==> src/rtl/layer_out_sequencer.sv <==
// layer_out_sequencer: gathers one frame of NUM_NEURON parallel neuron outputs,
// each arriving on its own one-cycle valid pulse, then replays the frame as a
// serial valid/ready stream (index 0..NUM_NEURON-1) for the next dense layer.
// Optional feature macro: LAYER_OUT_SEQ_DBUF_EN adds a shadow bank/mask so the
// next frame can be collected while the current one is streaming out.
module layer_out_sequencer #(
   parameter int unsigned NUM_NEURON = 10,
   parameter int unsigned DATA_WIDTH = 16,
   parameter int unsigned CNT_WIDTH  = 16
) (
   input  logic                             i_clk,
   input  logic                             i_reset,
   input  logic [NUM_NEURON*DATA_WIDTH-1:0] i_data,
   input  logic [NUM_NEURON-1:0]            i_data_valid,
   output logic [DATA_WIDTH-1:0]            o_data,
   output logic                             o_data_valid,
   input  logic                             i_data_ready,
   output logic                             o_busy,
   output logic                             o_frame_done,
   output logic [CNT_WIDTH-1:0]             o_frame_cnt,
   output logic                             o_err_overrun
);

   localparam int unsigned      IDX_W    = (NUM_NEURON > 1) ? $clog2(NUM_NEURON) : 1;
   localparam logic [IDX_W-1:0] LAST_IDX = IDX_W'(NUM_NEURON - 1);

   localparam logic [1:0] IDLE = 2'd0;
   localparam logic [1:0] SEND = 2'd1;
   localparam logic [1:0] DONE = 2'd2;

   logic [1:0]            state;
   logic [1:0]            state_nxt;

   logic [DATA_WIDTH-1:0] in_word [NUM_NEURON];
   logic [DATA_WIDTH-1:0] bank    [NUM_NEURON];
   logic [NUM_NEURON-1:0] mask;
   logic [NUM_NEURON-1:0] mask_merge;
   logic [IDX_W-1:0]      idx;
   logic [IDX_W-1:0]      idx_inc;
   logic                  frame_full;
   logic                  xfer;
   logic                  last_word;
   logic                  overrun_hit;
   logic [DATA_WIDTH-1:0] first_word;

`ifdef LAYER_OUT_SEQ_DBUF_EN
   logic [DATA_WIDTH-1:0] sh_bank [NUM_NEURON];
   logic [NUM_NEURON-1:0] sh_mask;
   logic [NUM_NEURON-1:0] sh_merge;
   logic                  sh_full;
   logic [DATA_WIDTH-1:0] sh_first;
`endif

   // Split the flat upstream bus into per-neuron words.
   always_comb begin
      for (int k = 0; k < NUM_NEURON; k++) begin
         in_word[k] = i_data[k*DATA_WIDTH +: DATA_WIDTH];
      end
   end

   // Frame-completion, handshake and overrun qualifiers.
   always_comb begin
      mask_merge = mask | i_data_valid;
      frame_full = &mask_merge;
      // Word 0 may land on the very edge that completes the frame, so bypass it.
      first_word = i_data_valid[0] ? in_word[0] : bank[0];
      xfer       = o_data_valid & i_data_ready;
      last_word  = (idx == LAST_IDX);
      idx_inc    = idx + IDX_W'(1);
`ifdef LAYER_OUT_SEQ_DBUF_EN
      sh_merge    = sh_mask | i_data_valid;
      sh_full     = &sh_merge;
      sh_first    = i_data_valid[0] ? in_word[0] : sh_bank[0];
      overrun_hit = |(i_data_valid & sh_mask);
`else
      overrun_hit = |i_data_valid;
`endif
   end

   // State register.
   always_ff @(posedge i_clk or negedge i_reset) begin
      if (!i_reset) begin
         state <= IDLE;
      end else begin
         state <= state_nxt;
      end
   end

   // Next-state logic.
   always_comb begin
      state_nxt = state;
      case (state)
         IDLE: begin
            if (frame_full) begin
               state_nxt = SEND;
            end
         end
         SEND: begin
            if (xfer && last_word) begin
               state_nxt = DONE;
            end
         end
         DONE: begin
`ifdef LAYER_OUT_SEQ_DBUF_EN
            state_nxt = sh_full ? SEND : IDLE;
`else
            state_nxt = IDLE;
`endif
         end
         default: begin
            state_nxt = IDLE;
         end
      endcase
   end

   // Active bank and mask: filled while collecting, reloaded from the shadow after DONE.
   always_ff @(posedge i_clk or negedge i_reset) begin
      if (!i_reset) begin
         for (int k = 0; k < NUM_NEURON; k++) begin
            bank[k] <= '0;
         end
         mask <= '0;
      end else begin
         case (state)
            IDLE: begin
               for (int k = 0; k < NUM_NEURON; k++) begin
                  if (i_data_valid[k]) begin
                     bank[k] <= in_word[k];
                  end
               end
               mask <= mask_merge;
            end
            SEND: begin
               if (xfer && last_word) begin
                  mask <= '0;
               end
            end
`ifdef LAYER_OUT_SEQ_DBUF_EN
            DONE: begin
               for (int k = 0; k < NUM_NEURON; k++) begin
                  bank[k] <= i_data_valid[k] ? in_word[k] : sh_bank[k];
               end
               mask <= sh_merge;
            end
`endif
            default: begin
            end
         endcase
      end
   end

`ifdef LAYER_OUT_SEQ_DBUF_EN
   // Shadow bank: catches the next frame while the current one streams out.
   always_ff @(posedge i_clk or negedge i_reset) begin
      if (!i_reset) begin
         for (int k = 0; k < NUM_NEURON; k++) begin
            sh_bank[k] <= '0;
         end
         sh_mask <= '0;
      end else begin
         case (state)
            SEND: begin
               for (int k = 0; k < NUM_NEURON; k++) begin
                  if (i_data_valid[k]) begin
                     sh_bank[k] <= in_word[k];
                  end
               end
               sh_mask <= sh_merge;
            end
            DONE: begin
               for (int k = 0; k < NUM_NEURON; k++) begin
                  sh_bank[k] <= '0;
               end
               sh_mask <= '0;
            end
            default: begin
            end
         endcase
      end
   end
`endif

   // Serial output stream, status flags and frame counter.
   always_ff @(posedge i_clk or negedge i_reset) begin
      if (!i_reset) begin
         idx           <= '0;
         o_data        <= '0;
         o_data_valid  <= 1'b0;
         o_busy        <= 1'b0;
         o_frame_done  <= 1'b0;
         o_frame_cnt   <= '0;
         o_err_overrun <= 1'b0;
      end else begin
         o_busy       <= (state_nxt != IDLE);
         o_frame_done <= (state_nxt == DONE);
         case (state)
            IDLE: begin
               if (frame_full) begin
                  idx          <= '0;
                  o_data       <= first_word;
                  o_data_valid <= 1'b1;
               end
            end
            SEND: begin
               if (xfer) begin
                  if (last_word) begin
                     idx          <= '0;
                     o_data_valid <= 1'b0;
                  end else begin
                     idx    <= idx_inc;
                     o_data <= bank[idx_inc];
                  end
               end
               if (overrun_hit) begin
                  o_err_overrun <= 1'b1;
               end
            end
            DONE: begin
               o_frame_cnt <= o_frame_cnt + CNT_WIDTH'(1);
               if (overrun_hit) begin
                  o_err_overrun <= 1'b1;
               end
`ifdef LAYER_OUT_SEQ_DBUF_EN
               if (sh_full) begin
                  idx          <= '0;
                  o_data       <= sh_first;
                  o_data_valid <= 1'b1;
               end
`endif
            end
            default: begin
            end
         endcase
      end
   end

endmodule

==> config.mk <==
export PLATFORM = ihp-sg13g2
export DESIGN_NAME = layer_out_sequencer
export DESIGN_NICKNAME = d
export VERILOG_FILES = /design/src/rtl/layer_out_sequencer.sv
export SDC_FILE = /design/constraint.sdc
export NUM_CORES = 1
export LEC_CHECK = 0
export ABC_AREA = 1
export ABC_CLOCK_PERIOD_IN_PS = 3550
export BUFFER_PORTS_ARGS = -buffer_cell sg13g2_buf_2
export CELL_PAD_IN_SITES_DETAIL_PLACEMENT = 0
export CELL_PAD_IN_SITES_GLOBAL_PLACEMENT = 1
export CORE_MARGIN = 25
export CORE_UTILIZATION = 48
export CTS_CLUSTER_DIAMETER = 120
export DETAILED_ROUTE_END_ITERATION = 12
export PLACE_DENSITY_LB_ADDON = 0.05
export SLEW_MARGIN = 5
export SYNTH_ARGS = -nofsm -noshare
export SYNTH_HDL_FRONTEND = slang
export SYNTH_SLANG_ARGS = --single-unit
==> constraint.sdc <==
create_clock -name i_clk -period 3.55 [get_ports i_clk]
set_input_delay 0.5325 -clock i_clk [delete_from_list [all_inputs] [get_ports i_clk]]
set_output_delay 0.5325 -clock i_clk [all_outputs]
set_load 0.05 [all_outputs]
## Yosys cells after proc, flatten, opt, wreduce, memory -nomap -nowiden

Index checks and enable logic that the tools add are counted.

| word-level totals | value |
|---|---|
| flip-flop bits (word level) | 212 |
| bits in latches | 0 |
| bits in writable memories | 0 |
| bits in read-only memories | 0 |
| memories kept | 0 |

| operators by class | value |
|---|---|
| add/sub/neg operators | 2 |
| multipliers | 0 |
| divide/modulo/power cells | 0 |
| magnitude comparators | 1 |
| equality and inequality tests | 9 |
| shift-type cells | 0 |
| mux-type cells | 21 |
| bitwise operators | 3 |
| reduce and logical (&&, ||, !) cells | 21 |

Operators with widths:

| cell | number |
|---|---|
| $mux 16 | 6 |
| $bmux 16 s4 | 1 |
| $pmux 16 s2 | 1 |
| $reduce_and 2->1 | 11 |
| $pmux 10 s2 | 1 |
| $add 16x1->16 const B | 1 |
| $mux 4 | 3 |
| $mux 10 | 1 |
| $ne 2x2->1 const B | 5 |
| $or 10x10->10 | 1 |
| $reduce_and 10->1 | 1 |
| $reduce_or 10->1 | 1 |
| $pmux 4 s2 | 1 |
| $reduce_and 4->1 | 2 |
| $ge 5x5->1 const B | 1 |
| $not 4->5 | 1 |
| $add 4x1->4 const B | 1 |
| $eq 2x2->1 const B | 2 |
| $eq 4x4->1 const B | 1 |
| $mux 2 | 2 |
| $pmux 2 s2 | 1 |
| $reduce_bool 2->1 | 2 |
| $mux 1 | 3 |
| $reduce_and 3->1 | 1 |
| 6 further kinds | 6 |

## Longest topological paths before layout

Gate-level depths: netlist of the first run.

| depth | value |
|---|---|
| word-level depth | 8 |
| mapped depth | 15 |
| depth with buffers taken out | 12 |

## Worst setup path before layout of the first run

Ideal clock, no wire load.

| timing path | value |
|---|---|
| path type | input to register |
| start point | input port i_data_valid[0] |
| end point | register o_data[10] |
| setup time | 128 ps |
| arrival time | 1,563 ps |
| path slack | 1,859 ps |
| stages on the path | 11 |
| path buffers | 3 |
| cell sequence | buf_2 > nor2_1 > nor4_1 > nand3_1 > a21oi_1 > nand2_1 > a21oi_1 > buf_2 > buf_2 > nand2_1 > o21ai_1 |

| between the ends | value |
|---|---|
| word-level cells in the longest chain between the ends | 4 |
| elaborated cells between the ends (all ways) | 7 |
| classes of those cells | 1 x eq/ne; 3 x mux; 1 x bitwise; 2 x reduce/logical |

Ends and longest elaborated chain:

| item | line | RTL |
|---|---|---|
| from (decl) | 14 | `input logic [NUM_NEURON-1:0] i_data_valid,` |
| $or 10x10->10 | 63 | `mask_merge = mask \| i_data_valid;` |
| $reduce_and 10->1 | 64 | `frame_full = &mask_merge;` |
| $ne 2x2->1 (no line) | n/a |  |
| $reduce_and 4->1 (no line) | n/a |  |
| to (signal assigned) | 200 | `o_data <= first_word;` |
| to (signal assigned) | 211 | `o_data <= bank[idx_inc];` |
| to (decl) | 15 | `output logic [DATA_WIDTH-1:0] o_data,` |

Parallel ways exist; a longest one is shown, timed or not. The select of a mux whose other input is x is not followed.
A chain may end at the register's enable or synchronous reset.

## Worst setup path in the final report of the first run

| timing path | value |
|---|---|
| start point | input port i_data_valid[0] |
| end point | register o_data[5] |

Same word-level chain as after synthesis.

==> results.py, run 1 <==
metrics = {
    "grt": {
        "grt_first_pass_wirelength_mm": 60.3,
        "grt_max_degree": 9,
        "antenna_found_initial": 0,
        "track_usage_pct": 9.33,
        "overflow": 0,
        "grt_pass1_vias": 7925,
    },
    "clocking": {
        "clock_latency_ns": 0.30,
        "cts_inserted_buffers": 32,
        "htree_levels": 2,
        "cts_resized": 0,
        "clk_path_buf_depth": 3,
        "hold_buffers": 0,
        "clock-sinks": 211,
        "root_buffer": "buf_8",
        "cts_tree": "built",
        "cts_setup_buffers": 0,
        "clk_pin_slew_ns": 0.03,
    },
    "worst_setup_path": {
        "crit_fanout": 8,
        "cp_slowest_cell": "a21oi_1",
        "timing.rr.start": "idx[0]",
        "startpoint": "i_data_valid[0]",
        "end_kind": "flop",
        "path_cells": "buf_2, nor2_1, nor4_1, nand3_1, a21oi_1, nand2_1, a21oi_1, buf_1, buf_1, nand2_1, o21ai_1",
        "cp-start-kind": "input port",
        "critical_path_class": "in -> reg",
        "worstPathArrival_ns": 2.14,
        "worst_path_largest_cell_delay_ns": 0.32,
        "cp_data_required_time_ns": 3.72,
    },
    "synth": {
        "synth_fp_nets": 1039,
        "synth-seq-cells": 211,
        "yosysWarnings": 1,
        "synth_top_area_share_pct": 59.3,
        "synth_area_leaders": "dfrbpq_1 (59%), mux2_1 (16%), a22oi_1 (5.3%), nand2_1 (3.2%), nand3_1 (2.9%)",
        "yosysUniqueCellTypes": 25,
        "synth_top_area_cell": "dfrbpq_1",
        "syn-cell-area_um2": 17400,
        "synthesis.instances": 866,
        "ys_seq_area_share_pct": 59.3,
        "postSynthAreaPerCell_um2": 20.1,
    },
    "sta": {
        "finalCritPeriodShare_pct": 55.5,
        "finalCriticalPeriod_ns": 1.97,
        "hold_viol": 0,
        "max_slew_margin_pct": 82.7,
        "worst_slew_pin_slew_ns": 0.435,
        "finalHoldWorstSlack_ns": 0.282,
        "slew_viol_final": 0,
        "fin_setup_tns_ns": 0,
        "setup_violations": 0,
        "clock.fmax_ghz": 0.508,
        "fin_skew_ns": 0.0112,
        "rsz0062_at_grt": "no",
        "drv_fanout": 0,
    },
    "detailed_routing": {
        "vias": 7125,
        "drt_first_pass_iters": 4,
        "route.detailed.drc": 0,
        "wl_per_cell_um": 35.9,
        "ant_nets": 0,
        "routed_wirelength_mm": 41.5,
        "avgViaCountPerCell": 6.16,
        "drtIter0Drc": 358,
    },
    "hold_path": {
        "hp-start": "o_err_overrun",
        "min_path_type": "reg -> reg",
    },
    "cells_and_area": {
        "fin_util_pct": 58.6,
        "final_common_cell": "dfrbpq_1",
        "seq_area_um2": 10300,
        "fin_nets": 1329,
        "fin_cells": 1156,
        "multiInputGateArea_um2": 6340,
        "drive_above_1_share_pct": 21.5,
        "fillCellCount": 1879,
        "diodes": 0,
        "syn_to_final_growth_pct": 20.8,
        "final_cell_mix": "dfrbpq_1 (211), buf_2 (208), mux2_1 (153)",
    },
    "power": {
        "ir_drop_v": 0.00556,
        "leakagePower_nw": 1060,
        "pwr_density_cell_nw_per_um2": 342,
        "totalPowerFinal_mw": 7.20,
    },
    "place": {
        "post-dp-hpwl_mm": 34.3,
        "dp_cells": 1122,
        "place_congestion": 0.561,
        "port_buffers": 208,
    },
    "floorplan": {
        "start_util_pct": 48.5,
        "rows": 50,
        "io_pins": 209,
        "dieArea_um2": 57900,
        "fp.dieH_um": 241,
        "core-area_um2": 35900,
        "die-width_um": 241,
        "nWellTaps": 0,
    },
    "job": {
        "max_cap_viol_count": 0,
    },
    "status": {
        "outcome": "complete, no violations",
    },
}
==> path summary, 6_finish.rpt <==
kind	end	slack (ns)	cells past startpoint
min in group asynchronous	bank[5]	0.62	2
setup / recovery	o_data[5]	1.58	11
hold / removal	o_err_overrun	0.28	1
hold reg to reg	o_err_overrun	0.28	1
max in group asynchronous	bank[138]	2.10	5
setup reg to reg	o_data[12]	1.68	11
==> state kept, by name, summed over array words and instances (netlist names) <==
name and cells:
bank 160, o_data 16, o_frame_cnt 16, mask 10
idx 4, o_busy 1, o_data_valid 1, o_err_overrun 1
o_frame_done 1, state 1
==> cells in the mapped netlist <==
library cell,number
a22oi_1,85
o21ai_1,40
nand4_1,7
nand2_1,78
nor2b_2,1
nor2b_1,6
inv_2,2
inv_1,57
buf_1,47
nor2_1,42
nor3_1,3
nor4_1,5
dfrbpq_1,211
or2_1,3
nand3_1,55
a21oi_1,32
nand2b_1,11
buf_2,6
buf_4,1
nor3_2,3
and2_1,6
mux2_1,153
xnor2_1,9
xor2_1,2
buf_8,1
==> cells by family after synthesis <==
family | count (synthesis) | synth area share, %
buf+inv | 114 | 4.35
flops | 211 | 59.3
xor+xnor | 11 | 0.916
mux | 153 | 15.9
simple gates | 220 | 10.5
compound gates | 157 | 9.04
==> through the flow <==
stage          cell area (µm²)  worst slack, ns
6_report                 21100             1.58
4_1_cts                  21100             1.59
3_3_place_gp             19600             1.32
2_1_floorplan            17400             1.86
5_1_grt                  21100             1.40
3_5_place_dp             19600             1.28
==> report_power, final <==
part	internal [mW]	total [mW]	switching, mW
registers	3.69	3.83	0.136
logic	0.502	1.41	0.906
clock network	1.28	1.96	0.675
==> cell type report <==
type | count | area share (%)
Multi-Input combinational cell | 541 | 30.1
Sequential cell | 211 | 49.1
Clock buffer | 34 | 6.80
Inverter | 59 | 1.54
Timing Repair Buffer | 311 | 12.5
==> worst max-delay path: cells and delay by family <==
kind / cells / cell delay, ns
AO/OA/AOI/OAI: 3 / 0.46
AND/OR/NAND/NOR: 5 / 0.66
buffers and inverters: 3 / 0.48
==> per-layer routing <==
layer	track usage, %	wire length (µm)	vias up
Metal5	0	60	-
Metal4	0	665	3
Metal3	16.4	20300	63
Metal2	21.4	20400	3263
Metal1	-	-	3796
No activity file was read; power rests on OpenSTA's default activity.
==> inputs of run 2 (changes only) <==
Settings changed: ABC_AREA 1 to 0, ABC_CLOCK_PERIOD_IN_PS 3550 to 1900, CORE_UTILIZATION 48 to 47.
Clock period 3.55 ns to 1.9 ns, I/O delays scaled along.
==> results.py, run 2 <==
metrics = {
    "detailed_routing": {
        "avgViaCountPerCell": 6.46,
        "drt_first_pass_iters": 4,
        "wl_per_cell_um": 38.8,
        "route.detailed.drc": 0,
        "wl_metal2_mm": 22.5,
        "ant_nets": 0,
        "vias": 7207,
        "metal3_length_mm": 20.0,
        "metal4_length_um": 760,
        "routed_wirelength_mm": 43.3,
        "drtIter0Drc": 421,
    },
    "worst_setup_path": {
        "cp-start-kind": "flop",
        "critical_path_class": "reg -> reg",
        "r2r_cells": 6,
        "rrSetupSlack_ns": 0.27,
        "regToRegEndpoint": "o_data[4]",
        "worstPathArrival_ns": 1.81,
        "crit_fanout": 8,
        "timing.rr.start": "o_frame_done",
        "startpoint": "o_frame_done",
        "cp_data_required_time_ns": 2.08,
        "end_kind": "flop",
    },
    "sta": {
        "fin_skew_ns": 0.00658,
        "setup_ws_ns": 0.269,
        "worst_slew_pin_slew_ns": 0.431,
        "hold_viol": 0,
        "clock.fmax_ghz": 0.613,
        "fin_setup_tns_ns": 0,
        "rsz0062_at_grt": "no",
        "drv_fanout": 0,
        "finalCritPeriodShare_pct": 85.8,
        "finalCriticalPeriod_ns": 1.63,
        "slew_viol_final": 0,
        "max_slew_margin_pct": 82.8,
        "setup_violations": 0,
    },
    "grt": {
        "grt_pass1_vias": 7877,
        "antenna_found_initial": 0,
        "grt_max_degree": 9,
        "track_usage_pct": 9.06,
        "grt_first_pass_wirelength_mm": 62.7,
        "overflow": 0,
    },
    "synth": {
        "synthesis.instances": 832,
        "ys_seq_area_share_pct": 55.3,
        "syn-cell-area_um2": 18700,
        "synthTopCellsByCount": "dfrbpq_1 (211), mux2_1 (194), o21ai_1 (49)",
        "synthFlopType": "dfrbpq_1",
        "synth_top_area_share_pct": 55.3,
        "synth_area_leaders": "dfrbpq_1 (55%), mux2_1 (19%), o21ai_1 (2.4%), buf_4 (2.3%), mux4_1 (2.2%)",
        "synth.most_common_cell": "dfrbpq_1",
        "postSynthAreaPerCell_um2": 22.5,
        "synth_top_area_cell": "dfrbpq_1",
        "yosysWarnings": 1,
        "synth-seq-cells": 211,
        "synth_fp_nets": 1005,
        "yosysUniqueCellTypes": 36,
    },
    "floorplan": {
        "dieArea_um2": 62200,
        "io_pins": 209,
        "nWellTaps": 0,
        "die-width_um": 249,
        "rows": 52,
        "core-area_um2": 39100,
        "start_util_pct": 47.8,
        "fp.dieH_um": 249,
    },
    "clocking": {
        "hold_buffers": 0,
        "root_buffer": "buf_8",
        "cts_setup_buffers": 0,
        "cts_inserted_buffers": 32,
        "clk_pin_slew_ns": 0.03,
        "htree_levels": 2,
        "cts_tree": "built",
        "clock_latency_ns": 0.30,
        "clk_path_buf_depth": 3,
        "cts_resized": 0,
        "clock-sinks": 211,
    },
    "cells_and_area": {
        "fin_util_pct": 56.0,
        "diodes": 0,
        "fillCellCount": 2075,
        "regMostFlops": "bank",
        "largestRegisters": "bank x160, o_data x16, o_frame_cnt x16",
        "final_cell_mix": "buf_2 (227), dfrbpq_1 (211), mux2_1 (194)",
        "largest_register_ffs": 160,
        "syn_to_final_growth_pct": 17.1,
        "final_common_cell": "buf_2",
        "fin_nets": 1289,
        "fin_cells": 1116,
        "drive_above_1_share_pct": 24.6,
    },
    "place": {
        "post-dp-hpwl_mm": 35.5,
        "dp_cells": 1082,
        "place_ws_ns": 0.277,
        "place_congestion": 0.543,
        "port_buffers": 208,
    },
    "power": {
        "ir_drop_v": 0.00854,
        "leakagePower_nw": 1220,
        "totalPowerFinal_mw": 18.5,
        "pwr_density_cell_nw_per_um2": 845,
    },
    "hold_path": {
        "min_to": "bank[80]",
        "min_path_type": "in -> reg",
        "hp-start": "i_data[64]",
        "holdPathStages": 2,
    },
    "status": {
        "outcome": "complete, no violations",
    },
    "job": {
        "max_cap_viol_count": 0,
    },
}
[run 2: cell count changes after synthesis, sizes merged, moves of 16 or more]
cell,previous run,this run
a22oi,85,20
mux2,153,194
inv,59,20
nand2,78,42
a21oi,32,5
and4,0,26
nand2b,11,32
a221oi,0,17
nand3,55,38
nor2,42,26
[run 2: final cells by class]
class	count	area, µm²	area share (%)
Inverter	20	109	0.497
Sequential cell	211	10300	47.2
Multi-Input combinational cell	532	7260	33.2
Clock buffer	34	1430	6.55
Timing Repair Buffer	319	2740	12.5
[run 2: kinds of logic (layout without fill, tap and decap cells)]
group                     count (synthesis)  in the layout  share of synthesized area, %
DFF                                     211            211                          55.3
buffers and inverters                    89            373                          5.81
AOI/OAI and AO/OA                        96             96                          5.44
muxes                                   205            205                          21.1
xor gates and xnor gates                 16             16                          1.24
and+or+nand+nor                         215            215                          11.1
[run 2: worst max-delay path by stage]
stage	to	slack, ns	depth (start not counted)
after floorplan	o_frame_cnt[14]	0.57	7
after global placement	o_data[14]	0.28	6
after detailed placement	o_data[12]	0.28	6
after CTS	o_data[4]	0.26	6
after global routing	o_data[6]	0.13	6
final	o_data[4]	0.27	6
[run 2: power breakdown]
part / internal, mW / switching, mW / total [mW]
registers: 8.80 / 0.843 / 9.64
clock network: 2.40 / 1.27 / 3.67
logic: 2.70 / 2.48 / 5.18
[run 2: metal layers]
metal | GRT usage, % | up-vias | part of all wire (%)
Metal4 | 0.0977 | 0 | 1.8
Metal1 | - | 3735 | -
Metal3 | 15.0 | 115 | 46
Metal2 | 21.8 | 3357 | 52
Metal5 | 0 | - | 0
[run 2: metrics by stage]
step | hold slack [ns] | cell area [µm²]
3_5_place_dp | 0.277 | 20500
5_1_grt | 0.142 | 21900
3_3_place_gp | 0.272 | 20500
6_report | 0.177 | 21900
4_1_cts | 0.149 | 21900
2_1_floorplan | 0.267 | 18700
[run 2: worst max-delay path: stages (launching register included)]
cell,delay [ns]
dfrbpq_1,0.23
nor2_1,0.37
buf_2,0.21
nand4_1,0.18
nand2_2,0.09
buf_1,0.23
mux2_1,0.21
==> inputs of run 3 (changes only) <==
Settings changed: ABC_CLOCK_PERIOD_IN_PS 1900 to default, CAP_MARGIN from default to 20, REMOVE_ABC_BUFFERS from default to 1.
==> results.py, run 3 (same netlist as run 2, synthesis figures left out) <==
metrics = {
    "status": {
        "outcome": "complete, no violations",
    },
    "sta": {
        "clock.fmax_ghz": 0.604,
        "drv_fanout": 0,
        "rsz0062_at_grt": "no",
        "setup_ws_ns": 0.244,
        "slew_viol_final": 0,
        "fin_skew_ns": 0.00672,
        "finalCriticalPeriod_ns": 1.66,
        "max_slew_margin_pct": 85.8,
        "worst_slew_pin_slew_ns": 0.356,
        "hold_viol": 0,
        "setup_violations": 0,
        "finalHoldWorstSlack_ns": 0.176,
        "finalCritPeriodShare_pct": 87.2,
    },
    "power": {
        "power.switching_mw": 4.46,
        "leakagePower_nw": 1220,
        "power.internal_mw": 13.9,
        "power_frac_clock_pct": 20.0,
        "p_sw_share_pct": 24.3,
        "pwr-share-comb_pct": 27.8,
        "pwr_density_cell_nw_per_um2": 838,
        "seq_power_share_pct": 52.3,
        "ir_drop_v": 0.0589,
    },
    "detailed_routing": {
        "route.detailed.drc": 0,
        "drtIter0Drc": 394,
        "avgViaCountPerCell": 6.32,
        "ant_nets": 0,
        "wl_per_cell_um": 37.4,
        "vias": 7083,
        "drt_first_pass_iters": 6,
        "routed_wirelength_mm": 41.9,
    },
    "clocking": {
        "clk_pin_slew_ns": 0.03,
        "cts_tree": "built",
        "clock-sinks": 211,
        "cts_inserted_buffers": 32,
        "cts_resized": 0,
        "root_buffer": "buf_8",
        "clk_path_buf_depth": 3,
        "hold_buffers": 0,
        "clock_latency_ns": 0.30,
        "cts_setup_buffers": 0,
        "htree_levels": 2,
    },
    "grt": {
        "track_usage_pct": 8.77,
        "grt_max_degree": 9,
        "grt_first_pass_wirelength_mm": 61.2,
        "antenna_found_initial": 0,
        "overflow": 0,
        "grt_pass1_vias": 7970,
    },
    "floorplan": {
        "fp.dieH_um": 249,
        "die-width_um": 249,
        "nWellTaps": 0,
        "io_pins": 209,
        "start_util_pct": 47.8,
        "dieArea_um2": 62200,
        "rows": 52,
        "core-area_um2": 39100,
    },
    "worst_setup_path": {
        "path_depth": 6,
        "cp-endpoint": "o_data[13]",
        "path_common_cell": "buf_1",
        "rrSetupSlack_ns": 0.24,
        "startpoint": "o_frame_done",
        "timing.rr.start": "o_frame_done",
        "cp_data_required_time_ns": 2.08,
        "regToRegEndpoint": "o_data[13]",
        "critical_path_class": "reg -> reg",
        "end_kind": "flop",
        "worstPathArrival_ns": 1.83,
        "crit_fanout": 8,
        "path_buf_inv": 2,
        "cp_slowest_cell": "nor2_1",
        "path_cells": "nor2_1, buf_1, nand4_1, nand2_2, buf_1, mux2_1",
        "r2r_cells": 6,
        "cp-start-kind": "flop",
        "worst_path_largest_cell_delay_ns": 0.27,
        "cpLargestDelayFamily": "simple AND/OR/NAND/NOR gates",
    },
    "hold_path": {
        "min_path_type": "in -> reg",
    },
    "cells_and_area": {
        "seq_area_um2": 10300,
        "largest_register_ffs": 160,
        "regMostFlops": "bank",
        "fillCellCount": 2067,
        "drive_above_1_share_pct": 24.8,
        "multiInputGateArea_um2": 7260,
        "fin_nets": 1293,
        "largestRegisters": "bank x160, o_data x16, o_frame_cnt x16",
        "final_common_cell": "buf_2",
        "syn_to_final_growth_pct": 17.4,
        "final_cell_mix": "buf_2 (227), dfrbpq_1 (211), mux2_1 (194)",
        "diodes": 0,
    },
    "place": {
        "port_buffers": 208,
        "place_congestion": 0.550,
        "place_ws_ns": 0.334,
        "post-dp-hpwl_mm": 34.3,
    },
    "job": {
        "max_cap_viol_count": 0,
    },
}
-- run 3: worst reg2reg max path, stage delays in order, from the launching register on --
cell	delay [ns]
dfrbpq_1	0.23
nor2_1	0.27
buf_1	0.21
nand4_1	0.27
nand2_2	0.11
buf_1	0.24
mux2_1	0.21
-- run 3: worst min-delay path by stage --
stage | cells past startpoint | slack [ns] | to | start
after floorplan | 2 | 0.27 | mask[8] | mask[8]
after global placement | 1 | 0.27 | o_frame_cnt[15] | o_frame_cnt[15]
after detailed placement | 1 | 0.27 | o_frame_cnt[15] | o_frame_cnt[15]
after CTS | 2 | 0.15 | bank[100] | i_data[52]
after global routing | 2 | 0.14 | bank[57] | i_data[105]
final | 2 | 0.18 | bank[143] | i_data[31]
-- run 3: power by group through the flow --
stage	Clock, mW	Sequential [mW]	Combinational (mW)
global route	3.86	9.80	5.56
detailed placement	0	9.67	5.12
global placement	0	9.67	5.08
floorplan	0	9.80	3.31
finish	3.67	9.60	5.10
CTS	3.70	9.64	5.13
-- run 3: layer usage --
metal   track usage (%)  routed length (µm)  up-vias
Metal1                -                   -     3739
Metal2             21.2               22100     3246
Metal3             14.5               19000       96
Metal4                0                 774        2
Metal5                0                   3        -
-- run 3: cell type report --
type	count	share of cell area (%)
clock buffers	34	6.53
flip-flops and latches	211	47.1
repair buffers	323	12.7
inverters	20	0.496
multi-input cells	532	33.1
-- run 3: stage by stage --
step,TNS [ns],utilization [%],total power [mW],std cells,instance area [µm²]
6_report,0,56.2,18.4,1120,21900
4_1_cts,0,56.2,18.5,1120,21900
5_1_grt,0,56.2,19.2,1120,21900
3_3_place_gp,0,52.5,14.8,1086,20500
3_5_place_dp,0,52.5,14.8,1086,20500
2_1_floorplan,-0.290,-,13.1,763,17700
